==> src/rtl/decoder_seq_gen.sv <==
// Select-code generator for decoder3_8: a 3-bit up/down code that advances on a
// programmable prescaler in RUN, or by single step in PAUSE. tick/wrap mark each advance.
module decoder_seq_gen #(
  parameter int unsigned       CNT_W   = 24,
  parameter logic [CNT_W-1:0]  CNT_MAX = 24'd9_999_999
) (
  input  logic sys_clk,
  input  logic sys_rst,
  input  logic start,
  input  logic stop,
  input  logic step,
  input  logic dir,
  output logic out1,
  output logic out2,
  output logic out3,
  output logic tick,
  output logic wrap,
  output logic busy
);

  typedef enum logic [1:0] {IDLE, RUN, PAUSE} state_t;

  state_t           state, state_nxt;
  logic [CNT_W-1:0] cnt, cnt_nxt;
  logic [2:0]       code, code_nxt, code_adv;
  logic             adv, wrap_adv;

  // Advance arithmetic; dir is only consumed when an advance actually happens.
  always_comb begin
    code_adv = dir ? code + 3'd1 : code - 3'd1;
    wrap_adv = dir ? (code == 3'd7) : (code == 3'd0);
  end

  always_ff @(posedge sys_clk or posedge sys_rst) begin
    if (sys_rst) state <= IDLE;
    else         state <= state_nxt;
  end

  // stop outranks start, which outranks step.
  always_comb begin
    state_nxt = state;
    case (state)
      IDLE:    if (start && !stop) state_nxt = RUN;
      RUN:     if (stop) state_nxt = PAUSE;
      PAUSE: begin
        if (stop)       state_nxt = IDLE;
        else if (start) state_nxt = RUN;
      end
      default: state_nxt = IDLE;
    endcase
  end

  always_comb begin
    cnt_nxt  = cnt;
    code_nxt = code;
    adv      = 1'b0;
    case (state)
      IDLE: begin
        cnt_nxt  = '0;
        code_nxt = '0;
      end
      RUN: begin
        if (!stop) begin
          if (cnt == CNT_MAX) begin
            cnt_nxt = '0;
            adv     = 1'b1;
          end else begin
            cnt_nxt = cnt + CNT_W'(1);
          end
        end
      end
      PAUSE: begin
        // cnt is kept on resume so RUN continues from where it was frozen.
        if (stop) begin
          cnt_nxt  = '0;
          code_nxt = '0;
        end else if (!start && step) begin
          adv = 1'b1;
        end
      end
      default: begin
        cnt_nxt  = '0;
        code_nxt = '0;
      end
    endcase
    if (adv) code_nxt = code_adv;
  end

  always_ff @(posedge sys_clk or posedge sys_rst) begin
    if (sys_rst) begin
      cnt  <= '0;
      code <= '0;
      tick <= 1'b0;
      wrap <= 1'b0;
      busy <= 1'b0;
    end else begin
      cnt  <= cnt_nxt;
      code <= code_nxt;
      tick <= adv;
      wrap <= adv && wrap_adv;
      busy <= (state_nxt == RUN);
    end
  end

  assign {out1, out2, out3} = code;

endmodule

==> config.mk <==
export PLATFORM = asap7
export DESIGN_NAME = decoder_seq_gen
export DESIGN_NICKNAME = d
export VERILOG_FILES = /design/src/rtl/decoder_seq_gen.sv
export SDC_FILE = /design/constraint.sdc
export NUM_CORES = 1
export LEC_CHECK = 0
export BUFFER_PORTS_ARGS = -buffer_cell BUFx2_ASAP7_75t_R
export CAP_MARGIN = 25
export CELL_PAD_IN_SITES_DETAIL_PLACEMENT = 0
export CELL_PAD_IN_SITES_GLOBAL_PLACEMENT = 2
export CORE_MARGIN = 3
export CORE_UTILIZATION = 41
export CORNER = TC
export DETAILED_ROUTE_END_ITERATION = 6
export MAX_ROUTING_LAYER = M5
export PLACE_DENSITY = 0.81
export SLEW_MARGIN = 20
export SYNTH_ARGS = -nofsm -noshare
export SYNTH_HDL_FRONTEND = slang
export SYNTH_SLANG_ARGS = --single-unit
==> constraint.sdc <==
# times in ps, capacitances in fF
create_clock -name sys_clk -period 441 [get_ports sys_clk]
set_clock_uncertainty 5 [all_clocks]
set_input_delay 66.15 -clock sys_clk [delete_from_list [all_inputs] [get_ports sys_clk]]
set_output_delay 66.15 -clock sys_clk [all_outputs]
set_load 2 [all_outputs]
# [Word-level counts from Yosys, hierarchy flattened]
# Index checks and enable logic that the tools add are counted.
[word_totals] reg_bits=32 inputBits=6 out_inout_bits=6 wordCells=46
[classes] add_sub_neg=3 eq_ne=9 muxes=19 n_reduce_logical=9
[ops] op="$mux 24" n=3
[ops] op="$pmux 24 s2" n=1
[ops] op="$add 24x1->24 const B" n=1
[ops] op="$eq 24x24->1 const B" n=1
[ops] op="$mux 3" n=3
[ops] op="$mux 2" n=4
[ops] op="$ne 2x2->1 const B" n=3
[ops] op="$pmux 2 s3" n=1
[ops] op="$pmux 3 s2" n=1
[ops] op="$mux 1" n=5
[ops] op="$eq 2x1->1 const B" n=2
[ops] op="$reduce_and 2->1" n=2
[ops] op="$add 3x1->3 const B" n=1
[ops] op="$eq 3x3->1 const B" n=1
[ops] op="$logic_and 1x1->1" n=3
[ops] op="$logic_not 3->1" n=1
[ops] op="$ne 3x3->1 const B" n=1
[ops] op="$sub 3x1->3 const B" n=1
[ops] op="$eq 2x2->1 const B" n=1
[ops] op="$logic_not 1->1" n=2
[ops] op="$logic_not 2->1" n=1
[ops] op="$pmux 1 s2" n=1

# [Logic depth before layout (Yosys ltp)]
# Gate-level depths: netlist (run 1).
[logic_depth] ltp_word=7 mapped_depth=8 ltp_nobuf=6

# [Least setup slack after synthesis (run 1)]
# Ideal clock, no wire load.
[synth_timing] kind="register -> register" start="register cnt[1]" end="register cnt[23]" setup_time_ps=8.7 arrival_time_ps=346.9 required_ps=427.3 slack_ps=80.4 path_stages_with_launch=8 path_buffers=1 synth_period_minus_slack_ps=360.6 cell_sequence="DFFASRHQNx1 OR5x1 OR4x1 BUFx3 OR4x1 OR4x1 XNOR2x1 AO32x1"
[synth_via] elab_chain_cells=4 word_cells_on_any_way=5 cone_classes="1 x add/sub; 1 x eq/ne; 3 x mux"
[synth_rtl] item="start: declaration" line="24" source="logic [CNT_W-1:0] cnt, cnt_nxt;"
[synth_rtl] item="start signal: assignment" line="97" source="cnt <= cnt_nxt;"
[synth_rtl] item="$add 24x1->24 / $eq 24x24->1 (equally long branches)" line="68, 64"
[synth_rtl] item="$mux 24 *" line="64" source="if (cnt == CNT_MAX) begin"
[synth_rtl] item="$mux 24 *" line="63" source="if (!stop) begin"
[synth_rtl] item="$pmux 24 s2 *" line="57" source="case (state)"
# Every way passes the cells marked *; elsewhere a longest branch is shown, timed or not. The select of a mux whose other input is x is not followed.
# A chain may end at the register's enable or synchronous reset.

# [Final worst setup path (run 1)]
[layout_timing] start="register cnt[0]" end="register cnt[23]"
# Same word-level chain as after synthesis.

==> impl_metrics.toml, run 1 <==
[status]
status = "complete, no violations"

[clock_network]
clk_path_buf_depth = 2
clk_latency_ps = 51
clock-sinks = 31
ctsHoldBuffers = 0
root_buffer = "BUFx2"
path_clk_slew_ps = 30
cts_tree = "built"
cts_resized = 0
cts_made_buffers = 5
h-tree-depth = 2
post-cts-setup-buffer-count = 0

[setup_path]
crit_path_end_kind = "register"
path_class = "register to register"
critPathSlowestCell = "DFFASRHQNx1"
path_buf_inv = 0
arrival_ps = 405
start_kind = "register"
critical_path.cell_chain = "OR5x1, OR4x1, OR4x1, OR4x1, XNOR2x1, AO32x1"
reg2reg_to = "cnt[23]$_DFFE_PP0P_"
reg2reg_slack_ps = 75
cp_data_required_time_ps = 481
cp_top_family = "simple AND/OR/NAND/NOR gates"
cp_common_cell = "OR4x1"
reg2reg_depth = 6
reg2reg_from = "cnt[0]$_DFFE_PP0P_"
cp_max_fo = 8
critPathMaxStageDelay_ps = 89

[synthesis]
yosysTopAreaCell = "DFFASRHQNx1"
synth_common_cells = "DFFASRHQNx1, INVx1, AO21x1, OR3x1, OAI21x1"
synth-async-reset-ratio = 1.00
yosysTopAreaCellShare = 0.453
synth_cells = 183
synth_area_leaders = "DFFASRHQNx1, OAI21x1, AO21x1"
ys_ff_latch = 31
syn_area_um2 = 25.9
yosysWarnings = 1
synth_flop_cell = "DFFASRHQNx1"
avgSynthCellArea_um2 = 0.142
synth-seq-area-share = 0.453
yosysMostFrequentCell = "DFFASRHQNx1"
yosysUniqueCellTypes = 30

[timing]
finalHoldViolCount = 0
worstMarginPinSlew_ps = 130
rsz0062_at_grt = "false"
period_share = 0.829
drv_slew = 0
timing.fmax_ghz = 2.74
max_slew_margin = 0.592
setup_viol = 0
min_period_ps = 366
setup_tns_ps = 0
fin_hold_ws_ps = 10.9

[grt]
grt_pass1_wl_um = 835
grt_pass1_vias = 1705
grt_max_degree = 18
grt-ovfl-total = 0
grt_use_total = 0.0420

[die]
die_h_um = 14.0
core_area_um2 = 59.6
die_w_um = 14.0
start_util = 0.435
rows = 28
die_area_um2 = 195
ioPinCount = 12

[finish]
fillers = 324
drive_above_1_share = 0.235
layout.nets = 236
diodes = 0
final_cell_count_no_fill = 286
area_delta_synth_final_pct = 17.5

[place]
portBuffers = 11
place_inst = 278
gp_congestion = 0.588
hpwl_um = 381

[detailed_routing]
via_per_inst = 6.16
route.detailed.drc = 0
first_iter_violations = 39
ant_nets = 0
wl_per_cell_um = 1.74
first_pass_iters = 4
routed_wl_um = 498
via_count = 1761

[power]
ir_drop_mv = 1.53
p_per_area_nw_per_um2 = 4850
power_uw = 148
leakage_uw = 0.0210

[worst_hold_path]
holdCritPathClass = "input pin to async pin"

[job]
maxCapViolations = 0
## stage by stage
stage	instance area, um2	util	setup slack (ps)
after global placement	29.3	0.491	86.9
final	30.5	0.511	75.4
after CTS	30.5	0.511	76.5
after global routing	30.5	0.511	69.1
after detailed placement	29.7	0.498	82.9
after floorplan	27.3	-	80.4
## cells by family (layout without fill, tap and decap cells)
family	Yosys count	after routing	share of synthesized area
simple gates	69	69	0.247
compound gates	46	46	0.192
flops	31	31	0.453
buf+inv	29	46	0.0601
xor+xnor	6	6	0.0377
fa+ha+maj	1	1	0.00787
other cells	1	31	0.00169
## state kept, by name, summed over array words and instances (netlist names)
| signal | flops |
|---|---|
| cnt | 24 |
| code | 3 |
| busy | 1 |
| state | 1 |
| tick | 1 |
| wrap | 1 |
## cell type report
| class | instances | area (um2) | share of cell area |
|---|---|---|---|
| clock buffer | 8 | 0.787 | 0.0258 |
| tie | 31 | 1.36 | 0.0445 |
| inverter | 22 | 0.962 | 0.0316 |
| timing repair buffer | 16 | 1.41 | 0.0464 |
| multi-input combinational | 122 | 12.6 | 0.413 |
| tap | 56 | 1.63 | 0.0536 |
| sequential | 31 | 11.8 | 0.385 |
## how the worst max path moves through the flow
stage | from | endpoint | slack [ps] | cells past startpoint
2_1_floorplan | cnt[1]$_DFFE_PP0P_ | cnt[23]$_DFFE_PP0P_ | 80 | 7
3_3_place_gp | cnt[0]$_DFFE_PP0P_ | cnt[23]$_DFFE_PP0P_ | 87 | 6
3_5_place_dp | cnt[0]$_DFFE_PP0P_ | cnt[23]$_DFFE_PP0P_ | 83 | 6
4_1_cts | cnt[0]$_DFFE_PP0P_ | cnt[23]$_DFFE_PP0P_ | 77 | 6
5_1_grt | cnt[0]$_DFFE_PP0P_ | cnt[23]$_DFFE_PP0P_ | 69 | 6
6_report | cnt[0]$_DFFE_PP0P_ | cnt[23]$_DFFE_PP0P_ | 75 | 6
## metal layers
layer | routed length, um | vias up | GRT usage | share of wire
M7 | 0 | - | - | 0
M3 | 256 | 56 | 0.0627 | 0.51
M5 | 6 | 0 | 0.00719 | 0.012
M4 | 51 | 12 | 0.0206 | 0.10
M6 | 0 | 0 | - | 0
M1 | - | 698 | - | -
M2 | 184 | 995 | 0.0665 | 0.37
## where the power goes
part / leakage [uW] / switching, uW / internal [uW] / total [uW]
Sequential: 0.00444 / 7.75 / 54.6 / 62.4
Clock: 0.000887 / 27.9 / 28.8 / 56.7
Combinational: 0.0157 / 16.0 / 12.8 / 28.8
## cell usage in the layout (no fill, tap or decap), drive strengths merged, types with 8 or more instances in the layout
master     netlist  routed
OAI21           11      11
INV             22      22
BUF              7      24
AND2            10      10
OR3             14      14
TIEHI            1      31
AO21            14      14
NOR2             8       8
DFFASRHQN       31      31
OA21             9       9
(Power assumes the default switching activity.)
==> run 2, diff against run 1 <==
==> constraint.sdc (replaced) <==
# times in ps, capacitances in fF
create_clock -name sys_clk -period 355 [get_ports sys_clk]
set_clock_uncertainty 5 [all_clocks]
set_input_delay 53.25 -clock sys_clk [delete_from_list [all_inputs] [get_ports sys_clk]]
set_output_delay 53.25 -clock sys_clk [all_outputs]
set_load 2 [all_outputs]
==> impl_metrics.toml, run 2 (same netlist as run 1, synthesis figures left out) <==
[clock_network]
cts_tree = "built"
clock-sinks = 31
root_buffer = "BUFx2"
post-cts-setup-buffer-count = 0
ctsHoldBuffers = 0
cts_made_buffers = 5
path_clk_slew_ps = 29
h-tree-depth = 2
clk_path_buf_depth = 2
cts_resized = 0
clk_latency_ps = 52

[grt]
grt_pass1_wl_um = 841
grt_pass1_vias = 1800
grt_use_total = 0.0428
grt-ovfl-total = 0
grt_max_degree = 32

[finish]
final_cell_count_no_fill = 296
regMostFlops = "cnt"
largest_reg_flops = 24
layout.nets = 246
drive_above_1_share = 0.267
diodes = 0
area_delta_synth_final_pct = 21.0
fillers = 336
finish.utilization = 0.526
top_regs = "cnt (24), code (3)"
most-common-layout-cells = "DFFASRHQNx1, TIEHIx1, INVx1"

[worst_hold_path]
min_to = "state[1]$_DFF_PP0_"
min_path_cells = 2
hp-start = "start"
holdCritPathClass = "input pin to register"

[detailed_routing]
routed_wl_um = 505
route.detailed.drc = 0
wl_per_cell_um = 1.71
first_iter_violations = 36
via_count = 1829
first_pass_iters = 4
via_per_inst = 6.18
ant_nets = 0

[setup_path]
crit_path_end_kind = "register"
critPathSlowestCell = "DFFASRHQNx1"
reg2reg_to = "cnt[23]$_DFFE_PP0P_"
reg2reg_depth = 6
reg2reg_slack_ps = 11
reg2reg_from = "cnt[4]$_DFFE_PP0P_"
cp_common_cell = "OR4x1"
start_kind = "register"
critical_path.cell_chain = "OR5x1, OR4x1, OR4x1, OR4x1, XNOR2x1, AO32x1"
cp_max_fo = 5
path_class = "register to register"
cp_data_required_time_ps = 397
arrival_ps = 386
critPathMaxStageDelay_ps = 74

[status]
status = "complete, no violations"

[die]
die_h_um = 14.0
die_area_um2 = 195
start_util = 0.435
core_area_um2 = 59.6
ioPinCount = 12
die_w_um = 14.0
rows = 28

[power]
p_int_uw = 136
comb_power_share = 0.221
p_sw_frac = 0.328
p_per_area_nw_per_um2 = 6480
leakage_uw = 0.0231
clkPwrFrac = 0.422
power_uw = 203
ir_drop_mv = 1.53
p_sw_uw = 66.7
pwr-share-seq = 0.357

[timing]
postLayoutSetupSlackWorst_ps = 10.8
timing.fmax_ghz = 2.91
fin_hold_ws_ps = 7.18
worstMarginPinSlew_ps = 95.6
min_period_ps = 344
period_share = 0.970
finalHoldViolCount = 0
max_slew_margin = 0.701
drv_slew = 0
setup_viol = 0
rsz0062_at_grt = "false"

[place]
portBuffers = 11
gp_congestion = 0.568
hpwl_um = 387
place_inst = 288
pre_cts_slack_ps = 15.2

[job]
maxCapViolations = 0
==> run 2: cell types whose count changed in the layout (fill, tap and decap cells not counted) <==
| cell | before | now |
|---|---|---|
| BUFx3 | 2 | 15 |
| BUFx8 | 2 | 0 |
| BUFx10 | 0 | 3 |
| BUFx2 | 17 | 16 |
| BUFx6f | 3 | 0 |
==> run 2: power groups by stage <==
stage	Sequential [uW]	Combinational, uW	Clock (uW)
floorplan	75.4	37.1	0
global placement	74.8	44.2	0
detailed placement	74.6	44.9	0
CTS	72.5	45.0	86.6
global route	73.0	47.5	89.6
finish	72.5	44.9	85.8
==> run 2: layout make-up <==
class,count,area [um2],area share
sequential,31,11.8,0.375
clock buffer,8,0.977,0.0311
tie,31,1.36,0.0432
multi-input combinational,122,12.6,0.401
tap,56,1.63,0.0520
timing repair buffer,26,2.11,0.0674
inverter,22,0.962,0.0307
==> run 2: worst max-delay path by stage <==
stage                                  start                   to  slack, ps
after floorplan           cnt[0]$_DFFE_PP0P_  cnt[23]$_DFFE_PP0P_         -3
after global placement    cnt[4]$_DFFE_PP0P_  cnt[23]$_DFFE_PP0P_         21
after detailed placement  cnt[4]$_DFFE_PP0P_  cnt[23]$_DFFE_PP0P_         15
after CTS                 cnt[4]$_DFFE_PP0P_  cnt[23]$_DFFE_PP0P_         11
after global routing      cnt[4]$_DFFE_PP0P_  cnt[23]$_DFFE_PP0P_          5
final                     cnt[4]$_DFFE_PP0P_  cnt[23]$_DFFE_PP0P_         11
==> run 2: per-layer routing <==
metal	wire [um]	vias up	GRT usage
M7	0	-	-
M6	0	0	-
M5	8	0	0.00986
M4	58	12	0.0196
M3	256	81	0.0654
M2	181	1017	0.0652
M1	-	719	-
==> run 2: through the flow <==
stage / instance area, um2 / setup TNS [ps]
floorplan: 27.3 / -2.53
global placement: 30.4 / 0
detailed placement: 30.4 / 0
CTS: 31.4 / 0
global route: 31.4 / 0
finish: 31.4 / 0
==> run 2: worst max-delay path, delay by kind of cell (launching register included) <==
kind / cells / cell delay [ps]
xor gates and xnor gates: 1 / 22
DFF: 1 / 74
and+or+nand+nor: 4 / 209
AOI/OAI and AO/OA: 1 / 30
==> run 3, diff against run 2 <==
--- a/config.mk
+++ b/config.mk
@@ -15,6 +15,7 @@
 export DETAILED_ROUTE_END_ITERATION = 6
 export MAX_ROUTING_LAYER = M5
 export PLACE_DENSITY = 0.81
+export REMOVE_ABC_BUFFERS = 1
 export SLEW_MARGIN = 20
 export SYNTH_ARGS = -nofsm -noshare
 export SYNTH_HDL_FRONTEND = slang
==> impl_metrics.toml, run 3 (same netlist as run 1, synthesis figures left out) <==
[status]
status = "complete, no violations"

[setup_path]
cp_max_fo = 5
critical_path.cell_chain = "OR5x1, OR4x1, OR4x1, OR4x1, XNOR2x1, AO32x1"
path_class = "register to register"
crit_path_end_kind = "register"
critPathSlowestCell = "DFFASRHQNx1"
arrival_ps = 383
path_buf_inv = 0
cp_common_cell = "OR4x1"
cp_top_family = "simple AND/OR/NAND/NOR gates"
cp_data_required_time_ps = 397
critPathMaxStageDelay_ps = 73
reg2reg_slack_ps = 13
start_kind = "register"

[clock_network]
clk_latency_ps = 52
post-cts-setup-buffer-count = 0
clock-sinks = 31
cts_made_buffers = 5
path_clk_slew_ps = 33
cts_tree = "built"
h-tree-depth = 2
clk_path_buf_depth = 2
cts_resized = 0
root_buffer = "BUFx2"

[detailed_routing]
first_iter_violations = 61
m4_length_um = 36
route.detailed.drc = 0
via_count = 1898
via_per_inst = 6.39
wl_per_cell_um = 1.77
route.m3.wl_um = 280
routed_wl_um = 526
wl_m2_um = 192
ant_nets = 0
first_pass_iters = 2

[die]
die_w_um = 14.0
core_area_um2 = 59.6
ioPinCount = 12
die_h_um = 14.0
start_util = 0.435
rows = 28
die_area_um2 = 195

[place]
post_dp_cell_area_um2 = 30.4
place_inst = 288
portBuffers = 11
hpwl_um = 401
gp_congestion = 0.605

[finish]
largest_reg_flops = 24
finalInstanceArea_um2 = 31.4
area_delta_synth_final_pct = 21.2
layout.nets = 247
drive_above_1_share = 0.270
most-common-layout-cells = "DFFASRHQNx1, TIEHIx1, INVx1"
fillers = 350
seq_area_um2 = 11.8
top_regs = "cnt (24), code (3)"
multi_input_area_um2 = 12.6
diodes = 0
regMostFlops = "cnt"
final_cell_count_no_fill = 297

[timing]
timing.fmax_ghz = 2.93
drv_slew = 0
rsz0062_at_grt = "false"
worstMarginPinSlew_ps = 94.5
fin_hold_ws_ps = 17.6
setup_viol = 0
max_slew_margin = 0.705
period_share = 0.963
min_period_ps = 342
finalHoldViolCount = 0

[job]
maxCapViolations = 0

[grt]
grt_pass1_vias = 1745
grt_max_degree = 32
grt_pass1_wl_um = 858
grt_use_total = 0.0442
grt-ovfl-total = 0

[power]
p_per_area_nw_per_um2 = 6490
leakage_uw = 0.0232
ir_drop_mv = 1.46
power_uw = 204

[worst_hold_path]
holdCritPathClass = "input pin to register"
-- run 3: cell types whose count changed in the layout (fill, tap and decap cells not counted), sizes merged --
cell  delta
BUF      +1
-- run 3: per-layer routing --
metal,track usage,up-vias,share of wire
M3,0.0701,77,0.53
M6,-,0,0
M4,0.0113,17,0.068
M2,0.0724,1084,0.37
M1,-,720,-
M7,-,-,0
M5,0.0103,0,0.029
-- run 3: path summary, 6_finish.rpt --
path	start	end	cells past startpoint
min in group asynchronous	sys_rst	wrap$_DFF_PP0_	3
max	cnt[4]$_DFFE_PP0P_	cnt[23]$_DFFE_PP0P_	6
max in group asynchronous	sys_rst	cnt[14]$_DFFE_PP0P_	3
min	start	state[1]$_DFF_PP0_	3
max reg2reg	cnt[4]$_DFFE_PP0P_	cnt[23]$_DFFE_PP0P_	6
min reg2reg	cnt[22]$_DFFE_PP0P_	cnt[22]$_DFFE_PP0P_	1
-- run 3: layout make-up --
type / count / share of cell area
Tap cell: 56 / 0.0519
Timing Repair Buffer: 27 / 0.0695
Clock buffer: 8 / 0.0311
Tie cell: 31 / 0.0431
Sequential cell: 31 / 0.374
Inverter: 22 / 0.0306
Multi-Input combinational cell: 122 / 0.400
-- run 3: worst register-to-register path: cells and delay by family, from the launching register on --
family / cells / stage delay, ps
xor+xnor: 1 / 23
flops: 1 / 73
compound gates: 1 / 31
simple gates: 4 / 205
-- run 3: metrics by stage --
step,worst slack [ps],TNS (ps),utilization
after floorplan,-17.2,-17.2,-
after global routing,8.94,0,0.528
after global placement,22.5,0,0.510
after detailed placement,21.0,0,0.510
after CTS,15.8,0,0.526
final,13.3,0,0.528
-- run 3: repair_timing --
| action | 4_1_cts | 5_1_grt |
|---|---|---|
| setup endpoints to repair | 0 | 0 |
| hold buffers | 0 | 1 |
| hold endpoints to repair | 0 | 1 |
-- run 3: power by group --
| part | switching, uW | total (uW) | internal, uW |
|---|---|---|---|
| logic | 26.0 | 45.3 | 19.3 |
| clock network | 36.6 | 86.0 | 49.5 |
| registers | 4.92 | 72.7 | 67.7 |
